Note: the PDK is modified. The flow below ran on IHP SG13G2 with a modified .lib file, in which the cells' delays, pin capacitances and power were randomly rescaled. The results are therefore not those of the original IHP SG13G2. The other PDK files (.lef, .gds, wire RC) are unchanged.

==> config.mk <==
export PLATFORM = ihp-sg13g2
export DESIGN_NAME = cart_hdr_scan
export DESIGN_NICKNAME = d
export VERILOG_FILES = /design/src/rtl/cart_hdr_scan.sv
export SDC_FILE = /design/constraint.sdc
export NUM_CORES = 1
export LEC_CHECK = 0
export ABC_AREA = 1
export BUFFER_PORTS_ARGS = -buffer_cell sg13g2_buf_2
export CORE_MARGIN = 25
export CORE_UTILIZATION = 54
export DETAILED_ROUTE_END_ITERATION = 10
export LIB_FILES = /design/modified/sg13g2_stdcell_typ_1p20V_25C.lib
export PLACE_DENSITY = 0.82
export SLEW_MARGIN = 20
export SYNTH_ARGS = -nofsm -noshare
export SYNTH_HDL_FRONTEND = slang
export SYNTH_SLANG_ARGS = --single-unit
==> constraint.sdc <==
create_clock -name clk -period 1.7 [get_ports clk]
set_clock_uncertainty 0.2 [all_clocks]
set_input_delay 0.17 -clock clk [delete_from_list [all_inputs] [get_ports clk]]
set_output_delay 0.17 -clock clk [all_outputs]
set_load 0.1 [all_outputs]
==> src/rtl/cart_hdr_scan.sv <==
// Cartridge header scanner: reads 0x0134..0x014D, verifies the header checksum, decodes the
// mapper/ROM/RAM configuration, and holds the system in reset until the configuration is valid.
module cart_hdr_scan #(
  parameter int unsigned RD_WAIT     = 2,
  parameter bit          HOLD_ON_BAD = 1'b0
) (
  input  logic        clk,
  input  logic        reset,
  input  logic        restart,
  input  logic [14:0] cpu_adr,
  input  logic [7:0]  cpu_data,
  input  logic        cpu_write,
  input  logic        cpu_cs_rom,
  input  logic        cpu_cs_ram,
  output logic [14:0] bus_adr,
  output logic [7:0]  bus_data,
  output logic        bus_write,
  output logic        bus_cs_rom,
  output logic        bus_cs_ram,
  input  logic [7:0]  rd_data,
  output logic        sys_reset,
  output logic        cfg_valid,
  output logic [2:0]  rom_size,
  output logic [1:0]  ram_size,
  output logic [1:0]  mbc_sel,
  output logic        cksum_ok,
  output logic        hdr_err
);

  typedef enum logic [0:0] {StScan, StDone} state_e;

  localparam logic [2:0]  WaitLast = 3'(RD_WAIT);
  localparam logic [14:0] PtrFirst = 15'h0134;
  localparam logic [14:0] PtrMbc   = 15'h0147;
  localparam logic [14:0] PtrRom   = 15'h0148;
  localparam logic [14:0] PtrRam   = 15'h0149;
  localparam logic [14:0] PtrLast  = 15'h014D;

  state_e      state_q, state_d;
  logic [14:0] ptr_q, ptr_d;
  logic [2:0]  wait_q, wait_d;
  logic [7:0]  acc_q, acc_d;
  // Pending captures; only copied to the outputs when the final byte is read.
  logic [1:0]  mbc_q, mbc_d;
  logic [2:0]  rom_q, rom_d;
  logic [1:0]  ram_q, ram_d;
  logic        err_q, err_d;
  logic [2:0]  rom_size_q, rom_size_d;
  logic [1:0]  ram_size_q, ram_size_d;
  logic [1:0]  mbc_sel_q, mbc_sel_d;
  logic        cksum_ok_q, cksum_ok_d;
  logic        hdr_err_q, hdr_err_d;

  always_comb begin
    state_d    = state_q;
    ptr_d      = ptr_q;
    wait_d     = wait_q;
    acc_d      = acc_q;
    mbc_d      = mbc_q;
    rom_d      = rom_q;
    ram_d      = ram_q;
    err_d      = err_q;
    rom_size_d = rom_size_q;
    ram_size_d = ram_size_q;
    mbc_sel_d  = mbc_sel_q;
    cksum_ok_d = cksum_ok_q;
    hdr_err_d  = hdr_err_q;

    if (restart) begin
      state_d = StScan;
      ptr_d   = PtrFirst;
      wait_d  = 3'd0;
      acc_d   = 8'd0;
      mbc_d   = 2'd0;
      rom_d   = 3'd0;
      ram_d   = 2'd0;
      err_d   = 1'b0;
    end else if (state_q == StScan) begin
      if (wait_q != WaitLast) begin
        wait_d = wait_q + 3'd1;
      end else begin
        wait_d = 3'd0;
        ptr_d  = ptr_q + 15'd1;
        if (ptr_q == PtrLast) begin
          state_d    = StDone;
          cksum_ok_d = (acc_q == rd_data);
          rom_size_d = rom_q;
          ram_size_d = ram_q;
          mbc_sel_d  = mbc_q;
          hdr_err_d  = err_q;
        end else begin
          acc_d = acc_q - rd_data - 8'd1;
          case (ptr_q)
            PtrMbc: begin
              case (rd_data)
                8'h00, 8'h08, 8'h09: mbc_d = 2'd0;
                8'h01, 8'h02, 8'h03: mbc_d = 2'd1;
                default: begin
                  mbc_d = 2'd0;
                  err_d = 1'b1;
                end
              endcase
            end
            PtrRom: begin
              if (rd_data > 8'd6) begin
                rom_d = 3'd6;
                err_d = 1'b1;
              end else begin
                rom_d = rd_data[2:0];
              end
            end
            PtrRam: begin
              if (rd_data > 8'd3) begin
                ram_d = 2'd3;
                err_d = 1'b1;
              end else begin
                ram_d = rd_data[1:0];
              end
            end
            default: ;
          endcase
        end
      end
    end
  end

  always_comb begin
    if (state_q == StScan) begin
      bus_adr    = ptr_q;
      bus_data   = 8'd0;
      bus_write  = 1'b0;
      bus_cs_rom = 1'b1;
      bus_cs_ram = 1'b0;
      sys_reset  = 1'b1;
      cfg_valid  = 1'b0;
    end else begin
      bus_adr    = cpu_adr;
      bus_data   = cpu_data;
      bus_write  = cpu_write;
      bus_cs_rom = cpu_cs_rom;
      bus_cs_ram = cpu_cs_ram;
      sys_reset  = HOLD_ON_BAD & (~cksum_ok_q | hdr_err_q);
      cfg_valid  = 1'b1;
    end
  end

  assign rom_size = rom_size_q;
  assign ram_size = ram_size_q;
  assign mbc_sel  = mbc_sel_q;
  assign cksum_ok = cksum_ok_q;
  assign hdr_err  = hdr_err_q;

  always_ff @(posedge clk) begin
    if (reset) begin
      state_q    <= StScan;
      ptr_q      <= PtrFirst;
      wait_q     <= 3'd0;
      acc_q      <= 8'd0;
      mbc_q      <= 2'd0;
      rom_q      <= 3'd0;
      ram_q      <= 2'd0;
      err_q      <= 1'b0;
      rom_size_q <= 3'd0;
      ram_size_q <= 2'd0;
      mbc_sel_q  <= 2'd0;
      cksum_ok_q <= 1'b0;
      hdr_err_q  <= 1'b0;
    end else begin
      state_q    <= state_d;
      ptr_q      <= ptr_d;
      wait_q     <= wait_d;
      acc_q      <= acc_d;
      mbc_q      <= mbc_d;
      rom_q      <= rom_d;
      ram_q      <= ram_d;
      err_q      <= err_d;
      rom_size_q <= rom_size_d;
      ram_size_q <= ram_size_d;
      mbc_sel_q  <= mbc_sel_d;
      cksum_ok_q <= cksum_ok_d;
      hdr_err_q  <= hdr_err_d;
    end
  end

endmodule

==> ihp-sg13g2_excerpts/config.mk <==
# Excerpt of ihp-sg13g2/config.mk
# A value set with ?= is a default, which the design's own settings replace.
export DONT_USE_CELLS += \
sg13g2_lgcp_1 \
sg13g2_sighold \
sg13g2_slgcp_1 \
sg13g2_dfrbp_2
export CORE_MARGIN ?= 17.5
export PLACE_DENSITY ?= 0.65
export MIN_ROUTING_LAYER    ?= Metal2
export MAX_ROUTING_LAYER    ?= Metal5
==> ihp-sg13g2_excerpts/tech.lef <==
# Excerpt of ihp-sg13g2/lef/sg13g2_tech.lef
LAYER Metal1
  TYPE ROUTING ;
  DIRECTION HORIZONTAL ;
  PITCH 0.42 ;
  WIDTH 0.16 ;
END Metal1
LAYER Metal2
  TYPE ROUTING ;
  DIRECTION VERTICAL ;
  PITCH 0.48 ;
  WIDTH 0.20 ;
END Metal2
LAYER Metal3
  TYPE ROUTING ;
  DIRECTION HORIZONTAL ;
  PITCH 0.42 ;
  WIDTH 0.20 ;
END Metal3
LAYER Metal4
  TYPE ROUTING ;
  DIRECTION VERTICAL ;
  PITCH 0.48 ;
  WIDTH 0.20 ;
END Metal4
LAYER Metal5
  TYPE ROUTING ;
  DIRECTION HORIZONTAL ;
  PITCH 0.42 ;
  WIDTH 0.20 ;
END Metal5
# Excerpt of ihp-sg13g2/lef/sg13g2_stdcell.lef
SITE CoreSite
  CLASS CORE ;
  SIZE 0.48 BY 3.78 ;
END CoreSite
==> ihp-sg13g2_excerpts/setRC.tcl <==
# Excerpt of ihp-sg13g2/setRC.tcl
# Resistance in kohm and capacitance in pF, per um of wire. Final timing uses extracted values instead.
set_layer_rc -layer Metal2 -resistance 2.53519E-03 -capacitance 1.69121E-04
set_layer_rc -layer Metal3 -resistance 1.54329E-03 -capacitance 1.82832E-04
set_layer_rc -layer Metal4 -resistance 6.31424E-04 -capacitance 1.66454E-04
set_layer_rc -layer Metal5 -resistance 6.84051E-04 -capacitance 8.57431E-05
set_wire_rc -signal -resistance 2.07259E-03 -capacitance 1.73072E-04
set_wire_rc -clock -resistance 2.48603E-03 -capacitance 1.44812E-04
==> ihp-sg13g2_excerpts/modified/cells.lib <==
/* modified .lib: these are not the original PDK's values */
/* Excerpt of the modified library that the flow read. It holds, for a selection of cell families,
   the type with the most instances after synthesis of the first run. Some cells of the worst setup
   path after synthesis of the first run are included. Delay tables are given for some arcs of that
   path, cut to the rows and columns near its slews and loads. The other tables are samples, cut to
   their first index points. Everything else is left out. */
/* /design/modified/sg13g2_stdcell_typ_1p20V_25C.lib (modified) */
library (sg13g2_stdcell_typ_1p20V_25C) {
  delay_model : table_lookup;
  capacitive_load_unit (1,pf);
  leakage_power_unit : "1pW";
  time_unit : "1ns";
  voltage_unit : "1V";
  nom_voltage : 1.2;
  power_lut_template (POWER_7x7ds1) {
    variable_1 : input_transition_time;
    variable_2 : total_output_net_capacitance;
  }
  lu_table_template (TIMING_DELAY_7x7ds1) {
    variable_1 : input_net_transition;
    variable_2 : total_output_net_capacitance;
  }
  power_lut_template (passive_POWER_7x1ds1) {
    variable_1 : input_transition_time;
  }
  cell (sg13g2_a21oi_1) {
    area : 9.072;
    cell_leakage_power : 144.241;
    pin (Y) {
      direction : "output";
      function : "!((A1*A2)+B1)";
      max_capacitance : 0.3;
      timing () {
        related_pin : "A1";
        timing_sense : negative_unate;
        timing_type : combinational;
        cell_rise (TIMING_DELAY_7x7ds1) {
          index_1 ("0.174, 0.3294");
          index_2 ("0.0648, 0.108");
          values ( \
            "0.316442, 0.480966", \
            "0.354353, 0.519692" \
          );
        }
      }
      internal_power () {
        related_pin : "B1";
        rise_power (POWER_7x7ds1) {
          index_1 ("0.0186, 0.0966, 0.174");
          index_2 ("0.001, 0.0234, 0.039");
          values ( \
            "0.00145515, 0.00174549, 0.00171871", \
            "0.00141658, 0.00158401, 0.00161517", \
            "0.00151651, 0.00153434, 0.00157295" \
          );
        }
      }
    }
    pin (A1) {
      direction : "input";
      capacitance : 0.00379754;
    }
    pin (A2) {
      direction : "input";
      capacitance : 0.00384236;
    }
    pin (B1) {
      direction : "input";
      capacitance : 0.00362665;
    }
  }
  cell (sg13g2_and2_1) {
    area : 9.072;
    cell_leakage_power : 107.336;
    pin (X) {
      direction : "output";
      function : "(A*B)";
      max_capacitance : 0.3;
      timing () {
        related_pin : "A";
        timing_sense : positive_unate;
        timing_type : combinational;
        cell_rise (TIMING_DELAY_7x7ds1) {
          index_1 ("0.0186, 0.0966");
          index_2 ("0.001, 0.0234, 0.039");
          values ( \
            "0.0417674, 0.0851017, 0.112635", \
            "0.0620469, 0.105994, 0.133479" \
          );
        }
      }
    }
    pin (A) {
      direction : "input";
      capacitance : 0.00284767;
    }
    pin (B) {
      direction : "input";
      capacitance : 0.00284045;
    }
  }
  cell (sg13g2_buf_1) {
    area : 7.2576;
    cell_leakage_power : 82.7377;
    pin (X) {
      direction : "output";
      function : "A";
      max_capacitance : 0.3;
      timing () {
        related_pin : "A";
        timing_sense : positive_unate;
        timing_type : combinational;
        cell_fall (TIMING_DELAY_7x7ds1) {
          index_1 ("0.0186, 0.0966");
          index_2 ("0.0234, 0.039, 0.0648, 0.108, 0.18");
          values ( \
            "0.0852339, 0.112791, 0.158133, 0.233955, 0.360116", \
            "0.112287, 0.139897, 0.185275, 0.261107, 0.388377" \
          );
        }
      }
    }
    pin (A) {
      direction : "input";
      capacitance : 0.00248973;
    }
  }
  cell (sg13g2_dfrbpq_1) {
    area : 48.9888;
    cell_leakage_power : 801.51;
    pin (Q) {
      direction : "output";
      function : "IQ";
      max_capacitance : 0.3;
      timing () {
        related_pin : "CLK";
        timing_sense : non_unate;
        timing_type : rising_edge;
        cell_rise (TIMING_DELAY_7x7ds1) {
          index_1 ("0.0186, 0.0966");
          index_2 ("0.0648, 0.108");
          values ( \
            "0.276128, 0.374153", \
            "0.30721, 0.405299" \
          );
        }
      }
    }
    pin (CLK) {
      direction : "input";
      capacitance : 0.00310204;
      internal_power () {
        rise_power (passive_POWER_7x1ds1) {
          index_1 ("0.0186, 0.0966");
          values ( \
            "0.0121515, 0.0117266" \
          );
        }
      }
    }
    pin (D) {
      direction : "input";
      capacitance : 0.00158997;
    }
    pin (RESET_B) {
      direction : "input";
      capacitance : 0.00569706;
    }
    ff (IQ,IQN) {
      clear : "RESET_B'";
      clocked_on : "CLK";
      next_state : "D";
    }
  }
  cell (sg13g2_inv_1) {
    area : 5.4432;
    cell_leakage_power : 81.2741;
    pin (Y) {
      direction : "output";
      function : "!(A)";
      max_capacitance : 0.3;
      timing () {
        related_pin : "A";
        timing_sense : negative_unate;
        timing_type : combinational;
        cell_fall (TIMING_DELAY_7x7ds1) {
          index_1 ("0.0186, 0.0966");
          index_2 ("0.001, 0.0234, 0.039");
          values ( \
            "0.0224687, 0.0815275, 0.120467", \
            "0.0448431, 0.13317, 0.175695" \
          );
        }
      }
    }
    pin (A) {
      direction : "input";
      capacitance : 0.00312552;
    }
  }
  cell (sg13g2_mux2_1) {
    area : 18.144;
    cell_leakage_power : 399.069;
    pin (X) {
      direction : "output";
      function : "(!S*A0)+(S*A1)";
      max_capacitance : 0.3;
      timing () {
        related_pin : "A0";
        timing_sense : positive_unate;
        timing_type : combinational;
        cell_rise (TIMING_DELAY_7x7ds1) {
          index_1 ("0.0186, 0.0966, 0.174");
          index_2 ("0.001, 0.0234");
          values ( \
            "0.0590995, 0.111927", \
            "0.0856657, 0.138743", \
            "0.103744, 0.157489" \
          );
        }
      }
    }
    pin (A0) {
      direction : "input";
      capacitance : 0.00417083;
    }
    pin (A1) {
      direction : "input";
      capacitance : 0.00432692;
    }
    pin (S) {
      direction : "input";
      capacitance : 0.00757546;
    }
  }
  cell (sg13g2_nand2_1) {
    area : 7.2576;
    cell_leakage_power : 82.0581;
    pin (Y) {
      direction : "output";
      function : "!(A*B)";
      max_capacitance : 0.3;
      timing () {
        related_pin : "A";
        timing_sense : negative_unate;
        timing_type : combinational;
        cell_rise (TIMING_DELAY_7x7ds1) {
          index_1 ("0.0186, 0.0966, 0.174");
          index_2 ("0.001, 0.0234");
          values ( \
            "0.0143123, 0.054722", \
            "0.0275345, 0.0815932", \
            "0.034133, 0.102884" \
          );
        }
      }
      internal_power () {
        related_pin : "B";
        rise_power (POWER_7x7ds1) {
          index_1 ("0.0186, 0.0966");
          index_2 ("0.001, 0.0234, 0.039");
          values ( \
            "0.00186061, 0.00200133, 0.00197779", \
            "0.0017151, 0.00187149, 0.00187645" \
          );
        }
      }
    }
    pin (A) {
      direction : "input";
      capacitance : 0.0031168;
    }
    pin (B) {
      direction : "input";
      capacitance : 0.00321637;
    }
  }
  cell (sg13g2_nor2_1) {
    area : 7.2576;
    cell_leakage_power : 130.19;
    pin (Y) {
      direction : "output";
      function : "!(A+B)";
      max_capacitance : 0.3;
      timing () {
        related_pin : "A";
        timing_sense : negative_unate;
        timing_type : combinational;
        cell_rise (TIMING_DELAY_7x7ds1) {
          index_1 ("0.0186, 0.0966, 0.174");
          index_2 ("0.001, 0.0234");
          values ( \
            "0.039431, 0.162542", \
            "0.061674, 0.191798", \
            "0.0737599, 0.217324" \
          );
        }
      }
    }
    pin (A) {
      direction : "input";
      capacitance : 0.0035576;
    }
    pin (B) {
      direction : "input";
      capacitance : 0.0034153;
    }
  }
  cell (sg13g2_o21ai_1) {
    area : 9.072;
    cell_leakage_power : 163.366;
    pin (Y) {
      direction : "output";
      function : "!((A1+A2)*B1)";
      max_capacitance : 0.3;
      timing () {
        related_pin : "A1";
        timing_sense : negative_unate;
        timing_type : combinational;
        cell_rise (TIMING_DELAY_7x7ds1) {
          index_1 ("0.0186, 0.0966");
          index_2 ("0.001, 0.0234");
          values ( \
            "0.0681783, 0.2281", \
            "0.0972553, 0.261153" \
          );
        }
      }
    }
    pin (A1) {
      direction : "input";
      capacitance : 0.00411329;
    }
    pin (A2) {
      direction : "input";
      capacitance : 0.00407553;
    }
    pin (B1) {
      direction : "input";
      capacitance : 0.00391575;
    }
  }
  cell (sg13g2_or2_1) {
    area : 9.072;
    cell_leakage_power : 144.768;
    pin (X) {
      direction : "output";
      function : "(A+B)";
      max_capacitance : 0.3;
      timing () {
        related_pin : "A";
        timing_sense : positive_unate;
        timing_type : combinational;
        cell_rise (TIMING_DELAY_7x7ds1) {
          index_1 ("0.0186, 0.0966");
          index_2 ("0.001, 0.0234");
          values ( \
            "0.0535484, 0.116224", \
            "0.0888539, 0.152027" \
          );
        }
      }
    }
    pin (A) {
      direction : "input";
      capacitance : 0.00350563;
    }
    pin (B) {
      direction : "input";
      capacitance : 0.00326191;
    }
  }
  cell (sg13g2_tiehi) {
    area : 7.2576;
    cell_leakage_power : 78.3892;
    pin (L_HI) {
      direction : "output";
      function : "1";
    }
  }
  cell (sg13g2_xnor2_1) {
    area : 14.5152;
    cell_leakage_power : 241.511;
    pin (Y) {
      direction : "output";
      function : "!(A^B)";
      max_capacitance : 0.3;
      timing () {
        related_pin : "A";
        timing_sense : non_unate;
        timing_type : combinational;
        cell_rise (TIMING_DELAY_7x7ds1) {
          index_1 ("0.0186, 0.0966, 0.174");
          index_2 ("0.001, 0.0234");
          values ( \
            "0.0538521, 0.184551", \
            "0.0811184, 0.216397", \
            "0.0980567, 0.243903" \
          );
        }
      }
    }
    pin (A) {
      direction : "input";
      capacitance : 0.00635262;
    }
    pin (B) {
      direction : "input";
      capacitance : 0.00574979;
    }
  }
}
The following results are with the modified .lib, not the original.
Yosys cells after proc, flatten, opt, wreduce, memory -nomap -nowiden. Cells that the tools add are included. Widths: inputs -> output; s select.

Input bits: 37. Flip-flop bits (word level): 44. Output and inout port bits: 37.

Bitwise gates (word level): 4. Reduce and logical (&&, ||, !) cells: 12. Add/subtract/negate cells: 4. Magnitude comparators: 2. Muxes and demuxes: 18. Equal/unequal tests: 14.

Operator list (count): $eq 15x9->1 const B (4); $eq 8x2->1 const B (2); $eq 8x4->1 const B (2); $reduce_and 4->1 (4); $add 15x1->15 const B (1); $mux 15 (1); $mux 1 (12); $eq 8x1->1 const B (1); $eq 8x8->1 (1); $gt 8x2->1 const B (1); $gt 8x3->1 const B (1); $logic_not 8->1 (1); $mux 8 (1); $sub 8x1->8 const B (1); $sub 8x8->8 (1); $reduce_and 7->1 (1); $mux 3 (2); $ne 2x2->1 const B (3); $reduce_or 6->1 (1); $not 1->1 (4); $add 3x1->3 const B (1); $ne 3x2->1 const B (1); $pmux 1 s3 (1); $reduce_and 3->1 (1); other kinds (5) (5).

Depth between registers and ports, before layout. Gate-level depths: netlist of the first run.

Depth after elaboration: 4. Depth in mapped cells: 14.

Worst setup path after synthesis of the first run. Ideal clock, no wire load.

Path kind: register -> output. Start point: reg state_q. End point: out bus_adr[10]. Arrival: 1.492 ns. Stages on the path, launching flop included: 6. Required time: 1.330 ns. Slack: -0.162 ns. Path buffers: 3. Cells stage by stage: dfrbpq_1 -> buf_2 -> inv_1 -> buf_1 -> buf_1 -> a21oi_1.

Longest elaborated chain between the ends: 1.

Ends and longest elaborated chain: from (decl) (line 39) `state_e state_q, state_d;`; from (signal assigned) (line 155) `state_q <= StScan;`; from (signal assigned) (line 169) `state_q <= state_d;`; $mux 15 (line 128) `if (state_q == StScan) begin`; to (decl) (line 15) `output logic [14:0] bus_adr,`.

No other way between the ends.

Worst setup path in the final report of the first run.
Start point: reg state_q. End point: out bus_adr[3].

The elaborated chain is that of the path after synthesis.

Cells and area after synthesis of the first run, for the excerpt's cell types.
Cells by type: nand2_1 (count 58, area 420.9 um2); a21oi_1 (count 49, area 444.5 um2); dfrbpq_1 (count 42, area 2057.5 um2); nor2_1 (count 39, area 283.0 um2); inv_1 (count 34, area 185.1 um2); and2_1 (count 15, area 136.1 um2); xnor2_1 (count 12, area 174.2 um2); buf_1 (count 7, area 50.8 um2); o21ai_1 (count 5, area 45.4 um2); mux2_1 (count 3, area 54.4 um2); or2_1 (count 2, area 18.1 um2); tiehi (count 1, area 7.3 um2); other types (18) (count 86, area 867.3 um2); total (count 353, area 4744.7 um2).

Cell delays on the worst setup path before layout of the first run. Ideal clock, no wire load.

Path kind: register -> output. Launch clock arrival: 0.0000 ns.

Arcs: dfrbpq_1 (timing arc CLK to Q, transitions rise to rise, input transition 0.0000 ns, load 0.1029 pF, arc delay 0.3552 ns, output arrival 0.3552 ns); buf_2 (timing arc A to X, transitions rise to rise, input transition 0.3460 ns, load 0.0381 pF, arc delay 0.1722 ns, output arrival 0.5275 ns); inv_1 (timing arc A to Y, transitions rise to fall, input transition 0.0738 ns, load 0.0084 pF, arc delay 0.0645 ns, output arrival 0.5920 ns); buf_1 (timing arc A to X, transitions fall to fall, input transition 0.0473 ns, load 0.0311 pF, arc delay 0.1087 ns, output arrival 0.7007 ns); buf_1 (timing arc A to X, transitions fall to fall, input transition 0.0812 ns, load 0.1345 pF, arc delay 0.3025 ns, output arrival 1.0032 ns); a21oi_1 (timing arc A1 to Y, transitions fall to rise, input transition 0.3271 ns, load 0.1000 pF, arc delay 0.4885 ns, output arrival 1.4917 ns).

Arrival: 1.4917 ns. Required time: 1.3300 ns. Slack: -0.1617 ns.

The following results are with the modified .lib, not the original.
==> impl_results.md, run 1 <==
- FMAX: ~630 MHz
- Crit path launch type: register
- Metal2 wire length: ~5600 um
- Hold path startpoint: rd_data[6]
- CTS tree: done
- Max-slew violation count: 0
- Post-synth top area share: 0.434
- Die Wd: between 100 and 150 um
- Max FO, Critical Path: 7
- CTS clock-pin slew for the worst setup and hold paths: ~0.04 ns
- Starting Density: 0.562
- Post-CTS Setup Inserts: 0
- H-Tree Depth: 3
- Largest net degree at the start of global routing: 9
- Arr. time, crit path: around 1.2 ns
- Post-synthesis cell area: about 0.0047 sq mm
- Placer congestion estimate: 0.585
- Tapcell Cnt: 0
- Share of cells above drive strength 1: 0.189
- RSZ-0062 raised after global routing: false
- Full die area: approximately 0.021 sq mm
- Slowest cell on crit path: dfrbpq_1
- Worst-case clock buffer depth: 2
- Routed WL: between 10000 and 15000 um
- Max-slew headroom: 0.908
- GRT overflow: 0
- Final ANT Viol Nets: 0
- Avg Cell Area, Syn: between 10 and 15 sq um
- Ys flop type: dfrbpq_1
- Worst-Skew Late Latency: around 0.18 ns
- Top cell family by delay on the critical path: buffers and inverters
- Metal3 WL: between 4000 and 5000 um
- Peak VDD IR: between 0.003 and 0.004 V
- # resized after CTS: 0
- Hold Fails Final Rpt: 0
- Synthesis warning total: 1
- Final Power: 0.00197 W
- Initial drt markers: 215
- Setup WS pre-CTS: between 0.2 and 0.3 ns
- Metal4 WL: between 200 and 300 um
- Cell Count, Final, Fillers Out: approximately 490
- Post-route minimum period: between 1.5 and 2 ns
- Final Cycle Share: 0.926
- Clock sinks: 42
- Port Buffers: 72
- Status: finished clean
- Setup-failing EPs final: 0
- Final WS setup: between 0.1 and 0.15 ns
- Min-Delay Path Class: primary input to register
- CP bufs+invs: 5
- Core area: roughly 0.0084 sq mm
- Setup crit start: state_q$_SDFF_PP0_
- Max incr delay on CP: approximately 0.20 ns
- Cells after DPL: approximately 470
- Req. time, crit path: roughly 1.3 ns
- DR vias/cell: between 5 and 6
- Total Routing Usage GR: 0.0706
- Pwr Density: roughly 330 mW/mm^2
- Vias in the first global route: about 2600
- Area contributors post-synth: dfrbpq_1, a21oi_1, nand2_1, nor2_1, inv_1
- Die extent in y: between 100 and 150 um
- CTS buffer count: 9
- Seq/Total Area, Yosys: 0.434
- CP Capture Type: primary output
- Most used cell, CP: buf_1
- CTS root buffer: buf_4
- Yosys cell types: 30
- Router iterations before antenna repair: 4
- Antenna violations before repair: 0
- Critical path class: register to primary output
- Vias: 2560
- Max-fanout violation count: 0
- Fin nets: around 520
- #FFs+latches synth: between 40 and 50
- Final Util: 0.704
- I/O Pins: 74
- Biggest area consumer among synthesized cells: dfrbpq_1
- Antenna diodes: 0
- Worst slew pin tran: 0.230 ns
- RR Startpoint: ptr_q[8]$_SDFFE_PP1P_
- P_leak: 235 nW
- Hpwl dp: 8390 um
- Area Overhead vs Synth: 25.4%
- Cts hold-fix bufs: 2
- First-pass GRT wire length: roughly 16000 um
- # Max-Cap Violations: 0
- Syn Inst Count: roughly 350
- Routed length per placed instance: around 21 um
- DRC: 0
- FP Rows: 24
- Crit path cell chain: inv_1 -> buf_1 -> buf_1 -> buf_1 -> nor2_1 -> a21oi_1 -> buf_2
-- final timing paths --
| check | end | slack, ns | depth (start not counted) |
|---|---|---|---|
| worst max register to register | ram_size[0]$_SDFFE_PP0P_ | 0.27 | 10 |
| worst min-delay path | acc_q[7]$_SDFFE_PP0P_ | 0.02 | 5 |
| worst min register to register | rom_q[1]$_SDFFE_PP0P_ | 0.03 | 2 |
| worst max-delay path | bus_adr[3] | 0.13 | 7 |
-- Yosys cell counts, types with 3 or more instances --
library cell and number:
a21o_1 3, nand2_1 58, xnor2_1 12, dfrbpq_1 42
and2_1 15, mux2_1 3, o21ai_1 5, nand2b_1 19
a21oi_1 49, nand4_1 8, inv_1 34, nand3b_1 4
buf_1 7, nand3_1 17, and3_1 5, nor2_1 39
inv_2 4, nor3_1 11
-- cells in the final DEF, fill, tap and decap left out, drive strengths merged, types with 3 or more instances in the layout --
cell type and count:
buf 98, nand2 59, a21oi 49, inv 46
dfrbpq 42, tiehi 42, nor2 40, nand2b 19
nand3 17, and2 15, nor3 13, xnor2 12
nand4 8, and3 5, o21ai 5, nand3b 4
mux2 3, a21o 3, nor2b 3
-- layer usage --
metal | part of all wire | GRT usage | vias up
Metal1 | - | - | 1405
Metal2 | 0.55 | 0.184 | 1109
Metal3 | 0.42 | 0.105 | 46
Metal4 | 0.029 | 0.00252 | 0
Metal5 | 0 | 0 | -
-- metrics by stage --
stage | area, sq um | hold WS, ns | TNS, ns
after floorplan | 5040 | 0.00992 | -1.46
after global placement | 5750 | 0.0185 | 0
after detailed placement | 5750 | 0.0231 | 0
after CTS | 5950 | 0.00783 | 0
after global routing | 5950 | 0.0165 | 0
final | 5950 | 0.0193 | 0
-- sequential cells by signal, summed over array words and instances (netlist names) --
name and count:
mbc_sel 1, wait_q 3, err_q 1, ptr_q 15, ram_size 2, state_q 1
hdr_err 1, mbc_q 1, rom_q 3, rom_size 3, cksum_ok 1, acc_q 8
ram_q 2
-- cell families (layout without fill, tap and decap cells) --
logic type      Yosys count  count (layout)  share of synthesized area
compound gates           57              57                      0.111
flops                    42              42                      0.434
xor+xnor                 14              14                     0.0428
buf+inv                  49             146                     0.0642
simple gates            186             186                      0.333
mux                       3               3                     0.0115
other cells               2              43                    0.00306
-- where the power goes --
part,internal [W],switching (W)
logic,0.0000328,0.0000689
clock network,0.000146,0.000255
registers,0.00146,0.00000306
-- worst reg2reg max path: cells and delay by family, from the launching register on --
kind / cells / stage delay [ns]
compound gates: 1 / 0.04
flops: 1 / 0.23
simple gates: 7 / 0.69
buf+inv: 2 / 0.18
-- layout make-up --
type                            count  area [sq um]
Inverter                           40           236
Clock buffer                        9           131
Fill cell                         431          2500
Clock inverter                      6          32.7
Timing Repair Buffer               91           811
Sequential cell                    42          2060
Multi-Input combinational cell    260          2370
Tie cell                           43           312
Note: power is estimated with default switching activity, not from simulation.
==> run 2: changes to the inputs <==
--- a/config.mk
+++ b/config.mk
@@ -12,6 +12,7 @@
 export DETAILED_ROUTE_END_ITERATION = 10
 export LIB_FILES = /design/modified/sg13g2_stdcell_typ_1p20V_25C.lib
 export PLACE_DENSITY = 0.82
+export RECOVER_POWER = 25
 export SLEW_MARGIN = 20
 export SYNTH_ARGS = -nofsm -noshare
 export SYNTH_HDL_FRONTEND = slang
The following results are with the modified .lib, not the original.
==> impl_results.md, run 2 (same netlist as run 1, synthesis figures left out) <==
- Max-slew headroom: 0.865 (was 0.908)
- Design Area, Final: 0.00591 sq mm (was 0.00595 sq mm)
- CTS root buffer: buf_4 (unchanged)
- Antenna violations before repair: 0 (unchanged)
- Placed cell area: 0.00575 sq mm (unchanged)
- Final Util: 0.700 (was 0.704)
- Clock sinks: 42 (unchanged)
- Initial drt markers: 242 (was 215)
- Router iterations before antenna repair: 4 (unchanged)
- Register Area: 0.00206 sq mm (unchanged)
- Crit path launch type: register (unchanged)
- Area Overhead vs Synth: 24.7% (was 25.4%)
- Hpwl dp: 8390 um (unchanged)
- Fin nets: 524 (unchanged)
- Peak VDD IR: 0.00386 V (was 0.00384 V)
- Critical path class: register to primary output (unchanged)
- Full die area: 0.0207 sq mm (unchanged)
- Most frequent cells in the layout: nand2_1, buf_2, a21oi_1 (was buf_2, nand2_1, a21oi_1)
- Die extent in y: 144 um (unchanged)
- Multi-input gate area: 0.00236 sq mm (was 0.00237 sq mm)
- Total Routing Usage GR: 0.0706 (unchanged)
- Most flop-heavy register: ptr_q (unchanged)
- Antenna diodes: 0 (unchanged)
- # Max-Cap Violations: 0 (unchanged)
- Die Wd: 144 um (unchanged)
- Worst-Skew Late Latency: 0.18 ns (about the same)
- Pwr Density: 332 mW/mm^2 (was 331 mW/mm^2)
- CTS buffer count: 9 (unchanged)
- Setup-failing EPs final: 0 (unchanged)
- Final Cycle Share: 0.918 (was 0.926)
- Starting Density: 0.562 (unchanged)
- Worst-case clock buffer depth: 2 (unchanged)
- Max FFs per register: 15 (unchanged)
- CTS tree: done (unchanged)
- Share of cells above drive strength 1: 0.157 (was 0.189)
- # fillers: 440 (was 431)
- Arr. time, crit path: 1.19 ns (was 1.20 ns)
- Routed length per placed instance: 20.8 um (about the same)
- Cell Count, Final, Fillers Out: 491 (unchanged)
- Cts hold-fix bufs: 2 (unchanged)
- Largest net degree at the start of global routing: 9 (unchanged)
- H-Tree Depth: 3 (unchanged)
- FMAX: 641 MHz (was 635 MHz)
- Routed WL: 10200 um (about the same)
- Hold Fails Final Rpt: 0 (unchanged)
- CP Capture Type: primary output (unchanged)
- Tapcell Cnt: 0 (unchanged)
- Metal4 WL: 343 um (was 295 um)
- DRC: 0 (unchanged)
- Setup WS pre-CTS: 0.279 ns (unchanged)
- I/O Pins: 74 (unchanged)
- Max-fanout violation count: 0 (unchanged)
- RSZ-0062 raised after global routing: false (unchanged)
- Vias in the first global route: 2585 (unchanged)
- Metal3 WL: 4320 um (about the same)
- # resized after CTS: 0 (unchanged)
- Port Buffers: 72 (unchanged)
- Final ANT Viol Nets: 0 (unchanged)
- Metal2 wire length: 5540 um (was 5600 um)
- Final WS setup: 0.139 ns (was 0.125 ns)
- Status: finished clean (unchanged)
- Placer congestion estimate: 0.585 (unchanged)
- Max-slew violation count: 0 (unchanged)
- FP Rows: 24 (unchanged)
- Max FO, Critical Path: 7 (unchanged)
- Post-CTS Setup Inserts: 0 (unchanged)
- Top flop regs: ptr_q: 15 flops, acc_q: 8 flops (unchanged)
- Vias: 2583 (was 2560)
- Core area: 0.00845 sq mm (unchanged)
- First-pass GRT wire length: 16000 um (unchanged)
- CTS clock-pin slew for the worst setup and hold paths: 0.04 ns (about the same)
- Setup total negative slack: 0 ns (unchanged)
- GRT overflow: 0 (unchanged)
- DR vias/cell: 5.26 (was 5.21)
- Post-route minimum period: 1.56 ns (was 1.57 ns)
- Req. time, crit path: 1.33 ns (about the same)
- P_leak: 235 nW (about the same)
- Cells after DPL: 474 (unchanged)
- Worst slew pin tran: 0.339 ns (was 0.230 ns)
- Min-Delay Path Class: primary input to register (unchanged)
-- run 2: changes by cell type in the layout (fill, tap and decap cells not counted) --
cell	before	now
buf_1	16	30
buf_2	73	59
nand2_1	58	59
nand2_2	1	0
nor2_1	39	40
nor2_2	1	0
-- run 2: layer usage --
layer | vias to the layer above | track usage | share of wire
Metal5 | - | 0 | 0
Metal4 | 0 | 0.00252 | 0.034
Metal3 | 56 | 0.105 | 0.42
Metal2 | 1120 | 0.184 | 0.54
Metal1 | 1407 | - | -
-- run 2: metrics by stage --
| stage | hold slack, ns | total power, W |
|---|---|---|
| after floorplan | 0.00992 | 0.00154 |
| after global placement | 0.0185 | 0.00157 |
| after detailed placement | 0.0231 | 0.00158 |
| after CTS | 0.00783 | 0.00197 |
| after global routing | 0.0165 | 0.00203 |
| final | 0.0194 | 0.00197 |
-- run 2: final timing paths --
path	start	end	slack, ns	cells after the start
setup / recovery	state_q$_SDFF_PP0_	bus_adr[3]	0.14	7
hold / removal	rd_data[6]	acc_q[7]$_SDFFE_PP0P_	0.02	5
setup reg to reg	state_q$_SDFF_PP0_	ptr_q[8]$_SDFFE_PP1P_	0.23	10
hold reg to reg	rom_q[1]$_SDFFE_PP0P_	rom_q[1]$_SDFFE_PP0P_	0.03	2
-- run 2: cell type report --
class | count | share of cell area
Clock buffer | 9 | 0.0221
Clock inverter | 6 | 0.00552
Inverter | 40 | 0.0399
Multi-Input combinational cell | 260 | 0.399
Sequential cell | 42 | 0.348
Tie cell | 43 | 0.0528
Timing Repair Buffer | 91 | 0.133
-- run 2: power by group --
group	switching (W)	total, W	internal, W
sequential	0.00000306	0.00146	0.00146
combinational	0.0000687	0.000101	0.0000324
clock	0.000255	0.000402	0.000146
total	0.000327	0.00197	0.00164
-- run 2: critical path, stage by stage (launching register included) --
cell and delay (ns):
dfrbpq_1 0.20, inv_1 0.17, buf_1 0.13, buf_1 0.10, buf_1 0.13, nor2_1 0.06, a21oi_1 0.05, buf_2 0.18
==> run 3: changes to the inputs <==
--- a/config.mk
+++ b/config.mk
@@ -8,10 +8,10 @@
 export ABC_AREA = 1
 export BUFFER_PORTS_ARGS = -buffer_cell sg13g2_buf_2
 export CORE_MARGIN = 25
-export CORE_UTILIZATION = 54
+export CORE_UTILIZATION = 59
 export DETAILED_ROUTE_END_ITERATION = 10
 export LIB_FILES = /design/modified/sg13g2_stdcell_typ_1p20V_25C.lib
-export PLACE_DENSITY = 0.82
+export PLACE_DENSITY = 0.89
 export RECOVER_POWER = 25
 export SLEW_MARGIN = 20
 export SYNTH_ARGS = -nofsm -noshare
==> constraint.sdc (replaced) <==
create_clock -name clk -period 2 [get_ports clk]
set_clock_uncertainty 0.2 [all_clocks]
set_input_delay 0.2 -clock clk [delete_from_list [all_inputs] [get_ports clk]]
set_output_delay 0.2 -clock clk [all_outputs]
set_load 0.1 [all_outputs]
The following results are with the modified .lib, not the original.
==> impl_results.md, run 3 (same netlist as run 1, synthesis figures left out) <==
- Setup total negative slack: 0 ns (unchanged)
- Pwr Density: 282 mW/mm^2 (was 332 mW/mm^2)
- Most flop-heavy register: ptr_q (unchanged)
- Most used cell, CP: buf_1 (unchanged)
- Setup WS pre-CTS: 0.576 ns (was 0.279 ns)
- Worst-case clock buffer depth: 2 (unchanged)
- Crit path launch type: register (unchanged)
- Cells after DPL: 472 (was 474)
- P_sw: 0.000273 W (was 0.000327 W)
- Metal3 WL: 4280 um (was 4320 um)
- Hold Fails Final Rpt: 0 (unchanged)
- DRC: 0 (unchanged)
- Net Sw Frac: 0.164 (was 0.166)
- Vias: 2598 (was 2583)
- Top cell family by delay on the critical path: buffers and inverters (unchanged)
- Status: finished clean (unchanged)
- Max incr delay on CP: 0.19 ns (was 0.20 ns)
- Vias in the first global route: 2599 (was 2585)
- Clk network pwr share: 0.202 (was 0.204)
- Final WS setup: 0.409 ns (was 0.139 ns)
- CP bufs+invs: 5 (unchanged)
- Sequential fraction of design power: 0.746 (was 0.744)
- Cell Count, Final, Fillers Out: 489 (was 491)
- Critical path class: register to primary output (unchanged)
- CTS root buffer: buf_4 (unchanged)
- Max-slew headroom: 0.858 (was 0.865)
- CTS buffer count: 9 (unchanged)
- Commonest non-fill, non-tap cell in the layout: buf_2
- Core area: 0.00772 sq mm (was 0.00845 sq mm)
- Post-route minimum period: 1.59 ns
- Worst-Skew Late Latency: 0.18 ns (about the same)
- Die extent in y: 140 um (was 144 um)
- Fin nets: 522 (was 524)
- Full die area: 0.0195 sq mm (was 0.0207 sq mm)
- P_leak: 180 nW (was 235 nW)
- Int Power: 0.00139 W (was 0.00164 W)
- Combinational power share: 0.052 (was 0.051)
- Max FO, Critical Path: 8 (was 7)
- Worst slew pin tran: 0.357 ns (was 0.339 ns)
- Slowest cell on crit path: dfrbpq_1 (unchanged)
- Share of cells above drive strength 1: 0.162 (was 0.157)
- Largest net degree at the start of global routing: 9 (unchanged)
- Routed WL: 10200 um (about the same)
- Max-slew violation count: 0 (unchanged)
- FMAX: 629 MHz
- Clock sinks: 42 (unchanged)
- Final ANT Viol Nets: 0 (unchanged)
- Router iterations before antenna repair: 4 (unchanged)
- Setup-failing EPs final: 0 (unchanged)
- Antenna diodes: 0 (unchanged)
- First-pass GRT wire length: 16000 um (about the same)
- Max-fanout violation count: 0 (unchanged)
- Area Overhead vs Synth: 24.5% (was 24.7%)
- Max FFs per register: 15 (unchanged)
- I/O Pins: 74 (unchanged)
- Metal2 wire length: 5590 um (was 5540 um)
- RSZ-0062 raised after global routing: false (unchanged)
- Design Area, Final: 0.00591 sq mm (about the same)
- Starting Density: 0.615 (was 0.562)
- # Max-Cap Violations: 0 (unchanged)
- H-Tree Depth: 3 (unchanged)
- Min-Delay Path Class: register to register (was primary input to register)
- GRT overflow: 0 (unchanged)
- Port Buffers: 72 (unchanged)
- Placer congestion estimate: 0.590 (was 0.585)
- CTS clock-pin slew for the worst setup and hold paths: 0.04 ns (about the same)
- Crit path cell chain: inv_1 -> buf_1 -> buf_1 -> buf_1 -> nor2_1 -> a21oi_1 -> buf_2 (unchanged)
- Die Wd: 140 um (was 144 um)
- Tapcell Cnt: 0 (unchanged)
- Total Routing Usage GR: 0.0723 (was 0.0706)
- Final Cycle Share: 0.795
- FP Rows: 23 (was 24)
- DR vias/cell: 5.31 (was 5.26)
- Top flop regs: ptr_q: 15 flops, acc_q: 8 flops (unchanged)
- CP Capture Type: primary output (unchanged)
- Metal4 WL: 321 um (was 343 um)
- Antenna violations before repair: 0 (unchanged)
- CTS tree: done (unchanged)
- Worst hold slack: 0.0286 ns (was 0.0194 ns)
- Arr. time, crit path: 1.19 ns (about the same)
- Req. time, crit path: 1.60 ns (was 1.33 ns)
- Most frequent cells in the layout: buf_2, nand2_1, a21oi_1 (was nand2_1, buf_2, a21oi_1)
- Hpwl dp: 8500 um (was 8390 um)
- Initial drt markers: 186 (was 242)
- Routed length per placed instance: 20.8 um (about the same)
- Peak VDD IR: 0.00351 V (was 0.00386 V)
- Placed cell area: 0.00574 sq mm (was 0.00575 sq mm)
-- run 3: changes by cell type in the layout (fill, tap and decap cells not counted), sizes merged --
cell	change
buf	-2
-- run 3: power groups by stage --
stage | logic (W) | registers, W | clock network, W
6_report | 0.0000867 | 0.00124 | 0.000336
5_1_grt | 0.0000967 | 0.00124 | 0.000388
4_1_cts | 0.0000845 | 0.00124 | 0.000347
3_5_place_dp | 0.0000821 | 0.00126 | 0
3_3_place_gp | 0.0000799 | 0.00126 | 0
2_1_floorplan | 0.0000490 | 0.00126 | 0
-- run 3: area by class of cell --
class | count | area, sq um
Timing Repair Buffer | 89 | 771
Clock buffer | 9 | 131
Fill cell | 355 | 1810
Multi-Input combinational cell | 260 | 2370
Tie cell | 43 | 312
Inverter | 40 | 236
Sequential cell | 42 | 2060
Clock inverter | 6 | 32.7
-- run 3: worst reg2reg max path, stage by stage, from the launching register on --
cell	delay, ns
dfrbpq_1	0.18
inv_2	0.06
nand4_1	0.15
nor3_1	0.13
nand4_1	0.16
nor2b_2	0.14
buf_1	0.14
inv_4	0.07
nand2b_1	0.03
nand2_1	0.03
a21oi_1	0.05
-- run 3: repair_timing --
item,4_1_cts,5_1_grt
endpoints found under the setup margin,0,0
resized for setup,0,0
setup buffers,0,0
endpoints found under the hold margin,2,0
hold buffers,2,0
-- run 3: metal layers --
layer	vias to the layer above	part of all wire	global-route usage
Metal1	1399	-	-
Metal2	1128	0.55	0.194
Metal3	71	0.42	0.106
Metal4	0	0.032	0
Metal5	-	0	0
-- run 3: path summary, 6_finish.rpt --
path | start | slack (ns) | end | depth (start not counted)
worst min-delay path | rom_q[0]$_SDFFE_PP0P_ | 0.03 | rom_q[0]$_SDFFE_PP0P_ | 2
worst min register to register | rom_q[0]$_SDFFE_PP0P_ | 0.03 | rom_q[0]$_SDFFE_PP0P_ | 2
worst max-delay path | state_q$_SDFF_PP0_ | 0.41 | bus_adr[4] | 7
worst max register to register | ptr_q[4]$_SDFFE_PP1P_ | 0.56 | ram_size[0]$_SDFFE_PP0P_ | 10
-- run 3: through the flow --
step,power [W],utilization
finish,0.00167,0.765
global route,0.00173,0.765
CTS,0.00168,0.769
detailed placement,0.00134,0.743
global placement,0.00134,0.743
floorplan,0.00131,-
